File: config.mk
export PLATFORM = ihp-sg13g2
export DESIGN_NAME = fetch_unit
export DESIGN_NICKNAME = d
export VERILOG_FILES = /design/src/rtl/fetch_unit_pkg.sv /design/src/rtl/fetch_unit_pc_reg.sv /design/src/rtl/fetch_unit.sv
export SDC_FILE = /design/constraint.sdc
export NUM_CORES = 1
export LEC_CHECK = 0
export ABC_AREA = 1
export BUFFER_PORTS_ARGS = -buffer_cell sg13g2_buf_2
export CAP_MARGIN = 40
export CORE_ASPECT_RATIO = 0.8
export CORE_MARGIN = 25
export CORE_UTILIZATION = 58
export DETAILED_ROUTE_END_ITERATION = 6
export PLACE_DENSITY_LB_ADDON = 0.3
export REMOVE_ABC_BUFFERS = 1
export SLEW_MARGIN = 15
export SYNTH_ARGS = -nofsm -noshare
export SYNTH_HDL_FRONTEND = slang
export SYNTH_SLANG_ARGS = --single-unit
export TNS_END_PERCENT = 50
File: constraint.sdc
create_clock -name clk -period 4.05 [get_ports clk]
set_input_delay 0.2025 -clock clk [delete_from_list [all_inputs] [get_ports clk]]
set_output_delay 0.2025 -clock clk [all_outputs]
set_load 0.02 [all_outputs]
File: src/rtl/fetch_unit_pkg.sv
// Shared pipeline definitions for the fetch stage: NOP encoding, reset PC, FSM states.
// Latency: n/a (constants and types only).
// Backpressure: n/a.
package fetch_unit_pkg;

  // addi x0, x0, 0 -- the bubble instruction placed in IF/ID
  localparam logic [31:0] NOP = 32'h0000_0013;

  // Default first fetch address after reset
  localparam logic [31:0] RESET_PC_DEFAULT = 32'h0000_0000;

  // REQ: ready to issue; WAIT: one request outstanding; HOLD: response parked behind stallD
  typedef enum logic [1:0] {
    REQ  = 2'd0,
    WAIT = 2'd1,
    HOLD = 2'd2
  } fetch_state_t;

endpackage

File: src/rtl/fetch_unit_pc_reg.sv
// Fetch PC register: redirect has priority over advance, otherwise holds.
// Latency: 1 cycle from redirect/advance to new pc.
// Backpressure: none; the caller only pulses advance when an instruction is consumed.
module fetch_unit_pc_reg
  import fetch_unit_pkg::*;
#(
  parameter logic [31:0] RESET_PC = RESET_PC_DEFAULT
) (
  input  logic        clk,
  input  logic        rst,
  input  logic        redirect,
  input  logic [31:0] target,
  input  logic        advance,
  output logic [31:0] pc
);

  // PC update; +4 wraps modulo 2^32 naturally
  always_ff @(posedge clk) begin
    if (rst) begin
      pc <= RESET_PC;
    end else if (redirect) begin
      pc <= target;
    end else if (advance) begin
      pc <= pc + 32'd4;
    end
  end

endmodule

File: src/rtl/fetch_unit.sv
// Instruction fetch stage with one outstanding imem request, a one-entry skid buffer and the IF/ID register.
// Latency: request issued the cycle the FSM is in REQ; IF/ID loads on the edge the response arrives (if not stalled).
// Backpressure: imemReady stalls issue; stallD parks a response in the skid buffer; flushD squashes everything in flight.
module fetch_unit
  import fetch_unit_pkg::*;
#(
  parameter logic [31:0] RESET_PC = RESET_PC_DEFAULT
) (
  input  logic        clk,
  input  logic        rst,
  input  logic        stallF,
  input  logic        stallD,
  input  logic        flushD,
  input  logic [31:0] pcTargetE,
  output logic        imemReq,
  output logic [31:0] imemAddr,
  input  logic        imemReady,
  input  logic        imemRvalid,
  input  logic [31:0] imemRdata,
  output logic [31:0] instrD,
  output logic [31:0] pcD,
  output logic [31:0] pcPlus4D,
  output logic        validD,
  output logic        fetchBusy
);

  fetch_state_t state, state_n;
  logic         drop, drop_n;
  logic [31:0]  pcF;
  logic [31:0]  skid_instr;
  logic         skid_load;
  logic         ifid_load;
  logic         ifid_from_skid;
  logic         pc_advance;
  logic         handshake;

  // pcF only moves when an instruction enters IF/ID or on a redirect
  fetch_unit_pc_reg #(
    .RESET_PC (RESET_PC)
  ) u_pc_reg (
    .clk      (clk),
    .rst      (rst),
    .redirect (flushD),
    .target   (pcTargetE),
    .advance  (pc_advance),
    .pc       (pcF)
  );

  // Request is gated by rst so nothing is issued while reset is held
  assign imemReq   = (state == REQ) && !stallF && !rst;
  assign imemAddr  = pcF;
  assign fetchBusy = (state != REQ);
  assign handshake = imemReq && imemReady;

  // Next-state and datapath control; a response is consumed only when not squashed
  always_comb begin
    state_n        = state;
    drop_n         = drop;
    skid_load      = 1'b0;
    ifid_load      = 1'b0;
    ifid_from_skid = 1'b0;
    pc_advance     = 1'b0;
    case (state)
      REQ: begin
        // a flush in the acceptance cycle makes the just-issued request stale
        if (handshake) begin
          state_n = WAIT;
          drop_n  = flushD;
        end
      end
      WAIT: begin
        if (imemRvalid) begin
          state_n = REQ;
          drop_n  = 1'b0;
          if (!drop && !flushD) begin
            if (stallD) begin
              skid_load = 1'b1;
              state_n   = HOLD;
            end else begin
              ifid_load  = 1'b1;
              pc_advance = 1'b1;
            end
          end
        end else if (flushD) begin
          drop_n = 1'b1;
        end
      end
      HOLD: begin
        if (flushD) begin
          state_n = REQ;
        end else if (!stallD) begin
          ifid_load      = 1'b1;
          ifid_from_skid = 1'b1;
          pc_advance     = 1'b1;
          state_n        = REQ;
        end
      end
      default: begin
        state_n = REQ;
        drop_n  = 1'b0;
      end
    endcase
  end

  // FSM state and squash flag
  always_ff @(posedge clk) begin
    if (rst) begin
      state <= REQ;
      drop  <= 1'b0;
    end else begin
      state <= state_n;
      drop  <= drop_n;
    end
  end

  // Skid buffer captures a response that arrives while decode is stalled
  always_ff @(posedge clk) begin
    if (skid_load) begin
      skid_instr <= imemRdata;
    end
  end

  // IF/ID register: flush beats load, load beats bubble, stall holds
  always_ff @(posedge clk) begin
    if (rst) begin
      instrD   <= NOP;
      pcD      <= 32'd0;
      pcPlus4D <= 32'd0;
      validD   <= 1'b0;
    end else if (flushD) begin
      instrD <= NOP;
      validD <= 1'b0;
    end else if (ifid_load) begin
      instrD   <= ifid_from_skid ? skid_instr : imemRdata;
      pcD      <= pcF;
      pcPlus4D <= pcF + 32'd4;
      validD   <= 1'b1;
    end else if (!stallD) begin
      instrD <= NOP;
      validD <= 1'b0;
    end
  end

endmodule

Yosys cells after proc, flatten, opt, wreduce, memory -nomap -nowiden
Index checks and enable logic that the tools add are counted.

Register bits after elaboration: 164.

$add $sub $neg: 1. Eq/ne operators: 7. Multiplexer cells: 28. Bitwise logic cells: 2. Reductions and logical operators: 15.

Operator list (count): 32-bit 2-to-1 mux (5); 32-bit by 3-bit adder with 32-bit output, second input constant (1); 1-bit 2-to-1 mux (14); 2-bit 2-to-1 mux (6); 3-bit inequality test, second input constant (2); 2-bit one-hot mux with 3 select lines (1); 3-bit AND reduction (2); 1-bit logical AND (4); 1-bit zero test (4); 2-bit inequality test, second input constant (2); 2-bit nonzero test (2); 1-bit one-hot mux with 3 select lines (1); 2-bit by 1-bit equality test with 1-bit output, second input constant (1); 2-bit equality test, second input constant (1); 2-bit zero test (1); 2-bit by 1-bit inequality test with 1-bit output, second input constant (1); 1-bit NOT (2); 1-bit one-hot mux with 2 select lines (1); 2-bit AND reduction (1); 2-bit OR reduction (1).

Longest topological paths before layout
Gate-level depths: netlist (run 1).

Depth after elaboration: 7. Depth in mapped cells: 11. Gate-level depth less buffers: 10.

Cells and area by module
From an unflattened synthesis (run 1), not the netlist that was laid out.

Cell total of the unflattened synthesis: 905. Area total of the unflattened synthesis: 14203.8 µm².

Modules (own cells, without submodules): fetch_unit (instances 1, cells each 678, area each 10897.2 µm²); fetch_unit_pc_reg (instances 1, cells each 227, area each 3306.6 µm²).

Worst setup path before layout (run 1)
Ideal clock, no wire load.

Path type: register -> register. Start: register u_pc_reg.pc[2]. End: register pcPlus4D[29]. Data arrival time: 1.396 ns. Path slack: 2.528 ns. Cell stages (with the launch flop): 12. Buffers on the path: 1. Period minus slack after synthesis: 1.522 ns. Cell sequence: dfrbpq_1 > nand2_2 > nor3_2 > nand4_1 > nor3_2 > nand4_1 > buf_4 > nor3_2 > nand2_1 > nand2_1 > nand3_1 > a21oi_1.

Longest elaborated chain between the ends: 1.

Ends and longest elaborated chain: start: declaration (RTL line fetch_unit_pc_reg.sv:14) `output logic [31:0] pc`; start signal: assignment (RTL line fetch_unit_pc_reg.sv:22) `pc <= target;`; start signal: assignment (RTL line fetch_unit_pc_reg.sv:24) `pc <= pc + 32'd4;`; 32-bit by 3-bit adder with 32-bit output (RTL line fetch_unit.sv:136) `pcPlus4D <= pcF + 32'd4;`; end signal: assignment (RTL line fetch_unit.sv:136); end: declaration (RTL line fetch_unit.sv:22) `output logic [31:0] pcPlus4D,`.

No other way between the ends. A chain may end at the register's enable or synchronous reset.

Final worst setup path (run 1)
Ends and elaborated chain as after synthesis.

==> results of run 1 <==
==> power breakdown <==
group          internal [µW]  switching, µW
Sequential              2260           29.9
Clock                   1170            517
Combinational           65.4            120
Total                   3500            667
==> critical path, delay by kind of cell (launching register included) <==
kind             cells  cell delay, ns
AO/OA/AOI/OAI        1            0.10
flip-flops           1            0.22
AND/OR/NAND/NOR      9            1.64
==> sequential cells by signal, summed over array words and instances (netlist names) <==
name / flops
instrD: 32
pcD: 32
skid_instr: 32
u_pc_reg.pc: 32
pcPlus4D: 30
state: 2
drop: 1
validD: 1
==> final timing paths <==
kind	from	end	slack [ns]	depth (start not counted)
setup / recovery	u_pc_reg.pc[2]$_SDFFE_PP0P_	pcPlus4D[29]$_SDFFE_PP0P_	1.93	10
hold / removal	imemRdata[26]	skid_instr[26]$_DFFE_PP_	0.03	3
setup reg to reg	u_pc_reg.pc[2]$_SDFFE_PP0P_	pcPlus4D[29]$_SDFFE_PP0P_	1.93	10
hold reg to reg	skid_instr[23]$_DFFE_PP_	skid_instr[23]$_DFFE_PP_	0.29	2
==> cell type report <==
| cell class | count | area, µm² |
|---|---|---|
| flip-flops and latches | 162 | 7936 |
| multi-input cells | 510 | 4458 |
| fillers | 908 | 4333 |
| repair buffers | 280 | 2415 |
| clock buffers | 49 | 1504 |
| tie cells | 162 | 1176 |
| inverters | 84 | 457.2 |
| clock inverters | 2 | 10.89 |
==> placed cells by master, fill, tap and decap left out, types with 3 or more instances in the layout <==
cell and count:
o21ai_1 138, buf_2 201, buf_16 16, nor2_1 18, a21oi_1 126, nand2_1 134
nand4_1 5, a22oi_1 30, tiehi 162, nor3_1 9, inv_1 86, nand3_1 29
buf_8 33, nor3_2 3, nand2b_1 10, dfrbpq_1 162, buf_1 77
==> cell usage after synthesis <==
library cell | number | share of area, %
dfrbpq_1 | 162 | 60
o21ai_1 | 138 | 9.4
nand2_1 | 134 | 7.3
a21oi_1 | 126 | 8.6
inv_1 | 84 | 3.4
buf_1 | 56 | 3.1
a22oi_1 | 30 | 2.4
nand3_1 | 29 | 2.0
nor2_1 | 18 | 0.98
nand2b_1 | 10 | 0.68
nor3_1 | 9 | 0.61
nand4_1 | 5 | 0.41
buf_2 | 3 | 0.20
nor3_2 | 3 | 0.37
nor2_2 | 2 | 0.16
xnor2_1 | 2 | 0.22
a21o_1 | 1 | 0.095
and2_1 | 1 | 0.068
buf_4 | 1 | 0.11
nand2_2 | 1 | 0.082
nor4_1 | 1 | 0.082
tiehi | 1 | 0.055
==> cell families after synthesis <==
family / synth area share, %
AOI/OAI and AO/OA: 20.54
and+or+nand+nor: 12.74
DFF: 59.65
buffers and inverters: 6.805
xor gates and xnor gates: 0.2182
other: 0.05455
==> per-layer routing <==
| layer | vias up | track usage, % | routed length, µm |
|---|---|---|---|
| Metal1 | 3577 | - | - |
| Metal2 | 3096 | 26.42 | 17080 |
| Metal3 | 154 | 15.90 | 13720 |
| Metal4 | 0 | 0.1211 | 824 |
| Metal5 | - | 0 | 0 |
==> metrics by stage <==
stage / cells / hold slack [ns]
2_1_floorplan: 918 / 0.2552
3_3_place_gp: 1196 / 0.2793
3_5_place_dp: 1196 / 0.2828
4_1_cts: 1248 / 0.006146
5_1_grt: 1249 / 0.01114
6_report: 1249 / 0.02868
==> what timing repair did <==
item | CTS | global route
gates resized for setup | 0 | 0
endpoints found under the hold margin | 2 | 1
hold buffers | 1 | 1
==> flow_summary_export.csv, run 1 <==
group,metric,value,unit
outcome,status,"complete, but fails checks",
outcome,violations,"max-fanout violations",
floorplanning,taps,0,
layout,area_delta_synth_final,34.95,%
timing,worst_pin_slew,0.4272,ns
timing,setup-tns-final,0,ns
worst_hold_path,hold_class,"input port to register",
synthesis,synthCells,817,
synthesis,yosysWarnings,1,
grt,grt_pass1_wl,47680,µm
critical_path,start_kind,"register",
timing,setup_viol,0,
routing,num_vias,6827,
timing,final-max-slew-violation-count,0,
routing,drt-total-wl,31630,µm
floorplanning,rows,35,
grt,first_global_vias,6856,
synthesis,ys_ff_latch,162,
place,dpl-instance-area,16410,µm²
clock_network,cts_tree,"done",
timing,final.setup.worst_slack,1.933,ns
place,port_buffers,201,
synthesis,netlist-cell-type-count,22,
routing,drtAntennaViolNets,0,
timing,finClkSkew,0.005811,ns
layout,final_layout_size_suffix_gt1_share,20.50,%
floorplanning,initial_core_util,59.70,%
clock_network,htreeDepth,5,
timing,hold_viol_final,0,
routing,drt_iter0_markers,406,
critical_path,worstSetupPathType,"register to register",
pwr,p_leak,0.3946,µW
pwr,vdd_drop_max,0.008283,V
timing,drv_fanout,1,
timing,fmax,0.4723,GHz
floorplanning,die_area,40680,µm²
critical_path,slowest_stage,"nand4_1",
grt,gr-total-overflow,0,
clock_network,numCtsBuffers,49,
critical_path,arrival,2.35,ns
layout,design_area,17960,µm²
clock_network,cts_setup_buffers,0,
grt,grt_max_degree,17,
timing,max_slew_margin,82.96,%
layout,final_nets,1320,
floorplanning,fp.dieH,185.5,µm
run,maxCapViolCount,0,
routing,firstDrtPassIters,4,
critical_path,cp_data_required_time,4.28,ns
synthesis,syn-cell-area,13310,µm²
layout,antennaDiodeCount,0,
synthesis,synth_area_per_cell,16.29,µm²
place,pre_cts_ws,1.880,ns
pwr,totalPowerFinal,4163,µW
floorplanning,die_x,219.3,µm
critical_path,cp_cell_sequence,"nand2_2, nor3_2, nand4_1, nor3_2, nand4_1, nor3_2, nand2_1, nand2_1, nand3_1, a21oi_1",
pwr,power_density,231.9,nW/µm²
routing,via_per_inst,5.466,
grt,antenna_found_initial,0,
timing,rsz0062_at_grt,"false",
synthesis,yosysSeqAreaShare,59.65,%
layout,final_util,80.56,%
critical_path,worst_path_most_repeated_cell,"nor3_2",
clock_network,path_clk_slew,0.03,ns
floorplanning,core,22290,µm²
place,gp_congestion,0.5714,
timing,period_share,52.28,%
clock_network,clock_sinks,162,
grt,grt_usage,10.30,%
timing,period_needed,2.117,ns
clock_network,root_buffer,"buf_8",
place,hpwl,24920,µm
routing,drc,0,
critical_path,max_stage_delay,0.40,ns
critical_path,critPathCaptureType,"register",
routing,routedWlPerCell,25.32,µm
clock_network,clock_latency,0.37,ns
clock_network,clockBufferDepth,3,
floorplanning,ios,202,
critical_path,crit_fanout,7,
(Power assumes the default switching activity.)
==> run 2, diff against run 1 <==
--- a/config.mk
+++ b/config.mk
@@ -10,7 +10,7 @@
 export CAP_MARGIN = 40
 export CORE_ASPECT_RATIO = 0.8
 export CORE_MARGIN = 25
-export CORE_UTILIZATION = 58
+export CORE_UTILIZATION = 48
 export DETAILED_ROUTE_END_ITERATION = 6
 export PLACE_DENSITY_LB_ADDON = 0.3
 export REMOVE_ABC_BUFFERS = 1
==> constraint.sdc (replaced) <==
create_clock -name clk -period 1.9 [get_ports clk]
set_input_delay 0.095 -clock clk [delete_from_list [all_inputs] [get_ports clk]]
set_output_delay 0.095 -clock clk [all_outputs]
set_load 0.02 [all_outputs]
==> run 2 against run 1 <==
  * The flow still finishes with violations (max-fanout violations)
  * Global-route usage decreased by 0.86 points
  * Flip-flop and latch count did not move
  * Worst setup slack lost 1.8 ns
  * Largest power group unchanged
  * Register-to-register slack worse by 1.8 ns
  * Cell area is 6.6% higher
  * Routed wire length grew 5.8%
==> flow_summary_export.csv, run 2 (synthesis gave the netlist of run 1 again) <==
group,metric,value,unit
place,hpwl,25750,µm
pwr,totalPowerFinal,8997,µW
layout,final_nets,1399,
layout,fillCellCount,1284,
layout,design_area,19150,µm²
clock_network,path_clk_slew,0.03,ns
layout,final_cell_mix,"buf_2 (208), tiehi (162), dfrbpq_1 (160)",
grt,first_global_vias,7301,
place,placed_cells,1202,
timing,setup_viol,0,
routing,drt_iter0_markers,403,
clock_network,clockBufferDepth,3,
critical_path,worstSetupPathType,"register to register",
grt,antenna_found_initial,0,
outcome,status,"complete, but fails checks",
timing,worst_pin_slew,0.4523,ns
critical_path,slowest_stage,"dfrbpq_2",
layout,area_delta_synth_final,43.88,%
run,maxCapViolCount,0,
floorplanning,taps,0,
critical_path,path_buf_inv,3,
critical_path,arrival,2.03,ns
layout,antennaDiodeCount,0,
place,pre_cts_ws,-0.01684,ns
grt,grt_max_degree,17,
timing,holdWs,0.02116,ns
critical_path,r2r_setup_slack,0.12,ns
grt,grt_usage,9.432,%
routing,routedWlPerCell,25.19,µm
grt,gr-total-overflow,0,
critical_path,cp_top_family,"simple AND/OR/NAND/NOR gates",
critical_path,critPathCaptureType,"register",
timing,finClkSkew,0.01463,ns
layout,layout.cells.non_filler,1328,
clock_network,clock_sinks,162,
timing,fmax,0.5624,GHz
place,gp_congestion,0.5581,
routing,via_per_inst,5.279,
floorplanning,core,27310,µm²
routing,drtAntennaViolNets,0,
timing,max_slew_margin,81.96,%
grt,grt_pass1_wl,50780,µm
routing,firstDrtPassIters,4,
layout,final_layout_size_suffix_gt1_share,20.26,%
critical_path,cp_data_required_time,2.15,ns
timing,period_needed,1.778,ns
timing,drv_fanout,1,
floorplanning,fp.dieH,198.9,µm
floorplanning,initial_core_util,48.72,%
routing,drc,0,
floorplanning,die_x,236.2,µm
floorplanning,die_area,46980,µm²
timing,hold_viol_final,0,
routing,num_vias,7010,
critical_path,max_stage_delay,0.21,ns
timing,final.setup.worst_slack,0.1219,ns
pwr,vdd_drop_max,0.01116,V
floorplanning,rows,39,
layout,layout_commonest_cell,"buf_2",
floorplanning,ios,202,
place,port_buffers,201,
worst_hold_path,hold_class,"input port to register",
pwr,power_density,469.9,nW/µm²
place,dpl-instance-area,16480,µm²
timing,period_share,93.59,%
pwr,p_leak,0.6500,µW
clock_network,htreeDepth,5,
clock_network,cts_tree,"done",
outcome,violations,"max-fanout violations",
clock_network,numCtsBuffers,49,
critical_path,cp_cell_sequence,"nand2_2, nor3_2, nand4_1, nor3_2, nand4_1, buf_2, nor3_2, buf_8, buf_1, nand2_1, nand2_1, nand4_1, nand2_1",
clock_network,clock_latency,0.37,ns
clock_network,root_buffer,"buf_8",
routing,drt-total-wl,33460,µm
layout,multi_input_area,4458,µm²
critical_path,crit_fanout,7,
timing,final-max-slew-violation-count,0,
layout,seq_area,7940,µm²
critical_path,start_kind,"register",
==> run 2: changes by cell type in the layout (fill, tap and decap cells not counted), sizes merged <==
cell / before / now
buf: 327 / 344
dlygate4sd3: 2 / 64
==> run 2: final timing paths <==
kind | startpoint | to | cells after the start
hold / removal | pcTargetE[31] | u_pc_reg.pc[31]$_SDFFE_PP0P_ | 4
hold reg to reg | skid_instr[16]$_DFFE_PP_ | skid_instr[16]$_DFFE_PP_ | 2
setup / recovery | u_pc_reg.pc[2]$_SDFFE_PP0P_ | u_pc_reg.pc[31]$_SDFFE_PP0P_ | 13
setup reg to reg | u_pc_reg.pc[2]$_SDFFE_PP0P_ | u_pc_reg.pc[31]$_SDFFE_PP0P_ | 13
==> run 2: timing repair <==
action | CTS | global route
cloned | 0 | 0
endpoints found under the hold margin | 66 | 0
pin swaps | 1 | 7
hold buffers | 64 | 0
setup buffers | 1 | 10
setup endpoints to repair | 5 | 18
gates resized for setup | 0 | 5
==> run 2: report_power, final <==
group | switching (µW) | total (µW) | internal, µW
registers | 63.6 | 4880 | 4820
clock network | 1140 | 3640 | 2500
logic | 269 | 479 | 209
==> run 2: cell type report <==
cell class / instances / share of cell area (%)
sequential: 162 / 41.47
multi-input combinational: 510 / 23.28
timing repair buffer: 359 / 18.78
clock buffer: 49 / 7.856
tie: 162 / 6.141
inverter: 84 / 2.407
clock inverter: 2 / 0.05686
==> run 2: per-layer routing <==
metal	global-route usage [%]	wire length (µm)	vias up
Metal1	-	-	3742
Metal2	23.95	18500	3121
Metal5	0	9	-
Metal3	14.49	13930	145
Metal4	0.3375	1019	2
==> run 2: per-stage QoR <==
step	util (%)	TNS, ns
2_1_floorplan	-	-180.62
3_3_place_gp	60.34	0
3_5_place_dp	60.34	-0.05833
4_1_cts	69.74	0
5_1_grt	70.09	-0.08585
6_report	70.09	0
==> run 2: worst reg2reg max path: stages, from the launching register on <==
cell and delay, ns:
dfrbpq_2 0.21, nand2_2 0.08, nor3_2 0.13, nand4_1 0.17
nor3_2 0.19, nand4_1 0.15, buf_2 0.14, nor3_2 0.12
buf_8 0.11, buf_1 0.06, nand2_1 0.07, nand2_1 0.08
nand4_1 0.11, nand2_1 0.05
==> run 3, diff against run 2 <==
--- a/config.mk
+++ b/config.mk
@@ -12,7 +12,7 @@
 export CORE_MARGIN = 25
 export CORE_UTILIZATION = 48
 export DETAILED_ROUTE_END_ITERATION = 6
-export PLACE_DENSITY_LB_ADDON = 0.3
+export PLACE_DENSITY = 0.75
 export REMOVE_ABC_BUFFERS = 1
 export SLEW_MARGIN = 15
 export SYNTH_ARGS = -nofsm -noshare
==> run 3 against run 2 <==
  * The run still ends with max-fanout violations unresolved
  * Global-route usage barely moved
  * Combinational power hardly changed
  * Clock power barely moved
  * Worst hold slack gained 0.0017 ns
  * Cell area fell by 0.15%
  * Sequential power hardly changed
  * Non-clock buffer count shrank 5
  * Routed wire length increased by 0.50%
  * Power fell by 0.14%
==> flow_summary_export.csv, run 3 (synthesis gave the netlist of run 1 again) <==
group,metric,value,unit
outcome,status,"complete, but fails checks",
outcome,violations,"max-fanout violations",
layout,fillCellCount,1317,
timing,finClkSkew,0.006968,ns
floorplanning,rows,39,
timing,period_needed,1.777,ns
routing,via_per_inst,5.408,
floorplanning,ios,202,
run,maxCapViolCount,0,
critical_path,slowest_stage,"dlygate4sd3_1",
grt,grt_usage,9.416,%
clock_network,path_clk_slew,0.03,ns
pwr,vdd_drop_max,0.005541,V
layout,antennaDiodeCount,0,
layout,layout.cells.non_filler,1323,
pwr,p_leak,0.6377,µW
timing,period_share,93.54,%
timing,worst_pin_slew,0.3731,ns
critical_path,worstSetupPathType,"register to register",
place,pre_cts_ws,0.05595,ns
place,hpwl,25630,µm
layout,final_layout_size_suffix_gt1_share,19.95,%
clock_network,cts_tree,"done",
critical_path,crit_fanout,8,
clock_network,clockBufferDepth,3,
timing,final-max-slew-violation-count,0,
clock_network,htreeDepth,5,
critical_path,critPathCaptureType,"register",
routing,drt-total-wl,33620,µm
routing,dr_wl_metal3,13920,µm
clock_network,clock_latency,0.37,ns
routing,wl_metal4,973,µm
floorplanning,taps,0,
critical_path,arrival,2.03,ns
routing,drtAntennaViolNets,0,
critical_path,cp_cell_sequence,"nor3_1, nand4_1, nand2_2, buf_2, buf_1, nand3_1, a21oi_1, dlygate4sd3_1",
floorplanning,initial_core_util,48.72,%
clock_network,numCtsBuffers,49,
place,port_buffers,201,
routing,drt_iter0_markers,417,
critical_path,cp_top_family,"buffers and inverters",
routing,num_vias,7155,
routing,drc,0,
floorplanning,die_area,46980,µm²
routing,wl_metal2,18730,µm
floorplanning,fp.dieH,198.9,µm
grt,antenna_found_initial,0,
layout,final_cell_mix,"buf_2 (205), dfrbpq_1 (162), tiehi (162)",
place,gp_congestion,0.5556,
clock_network,root_buffer,"buf_8",
floorplanning,core,27310,µm²
clock_network,clock_sinks,162,
worst_hold_path,hold_class,"input port to register",
timing,drv_fanout,1,
grt,grt_max_degree,17,
pwr,power_density,470.0,nW/µm²
routing,firstDrtPassIters,5,
timing,hold_viol_final,0,
critical_path,max_stage_delay,0.38,ns
floorplanning,die_x,236.2,µm
place,placed_cells,1205,
timing,fmax,0.5627,GHz
critical_path,start_kind,"register",
grt,first_global_vias,7227,
critical_path,cp_data_required_time,2.15,ns
timing,max_slew_margin,85.12,%
layout,layout_commonest_cell,"buf_2",
routing,routedWlPerCell,25.41,µm
critical_path,path_buf_inv,3,
timing,setup_viol,0,
timing,rsz0062_at_grt,"true",
grt,grt_pass1_wl,50480,µm
layout,final_nets,1394,
timing,final.setup.worst_slack,0.1228,ns
grt,gr-total-overflow,0,
layout,area_delta_synth_final,43.66,%
-- run 3: cell types whose count changed in the layout (fill, tap and decap cells not counted), sizes merged --
cell         before  now
dlygate4sd3      64   65
buf             344  338
-- run 3: worst min-delay path: stages --
cell and delay [ns]:
buf_2 0.06, a22oi_1 0.10, a21oi_1 0.09
-- run 3: area by class of cell --
cell class              instances  area (µm²)  share of cell area (%)
flip-flops and latches        162        7936                   41.51
clock buffers                  49        1504                   7.868
tie cells                     162        1176                   6.150
multi-input cells             510        4462                   23.34
repair buffers                354        3571                   18.68
inverters                      84       457.2                   2.392
clock inverters                 2       10.89                 0.05695
-- run 3: layer usage --
metal   track usage, %  part of all wire (%)  vias to the layer above
Metal1               -                     -                     3732
Metal5               0                     0                        -
Metal2           24.65                    56                     3270
Metal3           14.06                    41                      153
Metal4          0.1031                   2.9                        0
-- run 3: what timing repair did --
item,in CTS,in global routing
hold endpoints to repair,70,0
hold buffers,65,0
setup buffers,0,2
endpoints found under the setup margin,0,23
resized for setup,0,1
-- run 3: final timing paths --
kind                                  from                            to  slack (ns)  cells past startpoint
setup / recovery         drop$_SDFFE_PP0P_  u_pc_reg.pc[10]$_SDFFE_PP0P_        0.12                      8
hold / removal               pcTargetE[26]  u_pc_reg.pc[26]$_SDFFE_PP0P_        0.02                      3
setup reg to reg         drop$_SDFFE_PP0P_  u_pc_reg.pc[10]$_SDFFE_PP0P_        0.12                      8
hold reg to reg   skid_instr[24]$_DFFE_PP_      skid_instr[24]$_DFFE_PP_        0.29                      2
-- run 3: where the power goes --
group          total [µW]  switching [µW]  internal (µW)
sequential           4880            61.0           4820
combinational         481             269            211
clock                3630            1130           2500
-- run 3: through the flow --
stage | cell area (µm²) | hold WS, ns | utilization, % | total power, µW | setup TNS (ns)
2_1_floorplan | 14030 | 0.1477 | - | 5100 | -180.62
3_3_place_gp | 16500 | 0.2744 | 60.40 | 5287 | 0
4_1_cts | 19070 | 0.009783 | 69.84 | 8993 | 0
6_report | 19120 | 0.02285 | 69.99 | 8984 | 0
3_5_place_dp | 16500 | 0.2765 | 60.40 | 5298 | 0
5_1_grt | 19120 | 0.01896 | 69.99 | 9229 | -0.09739
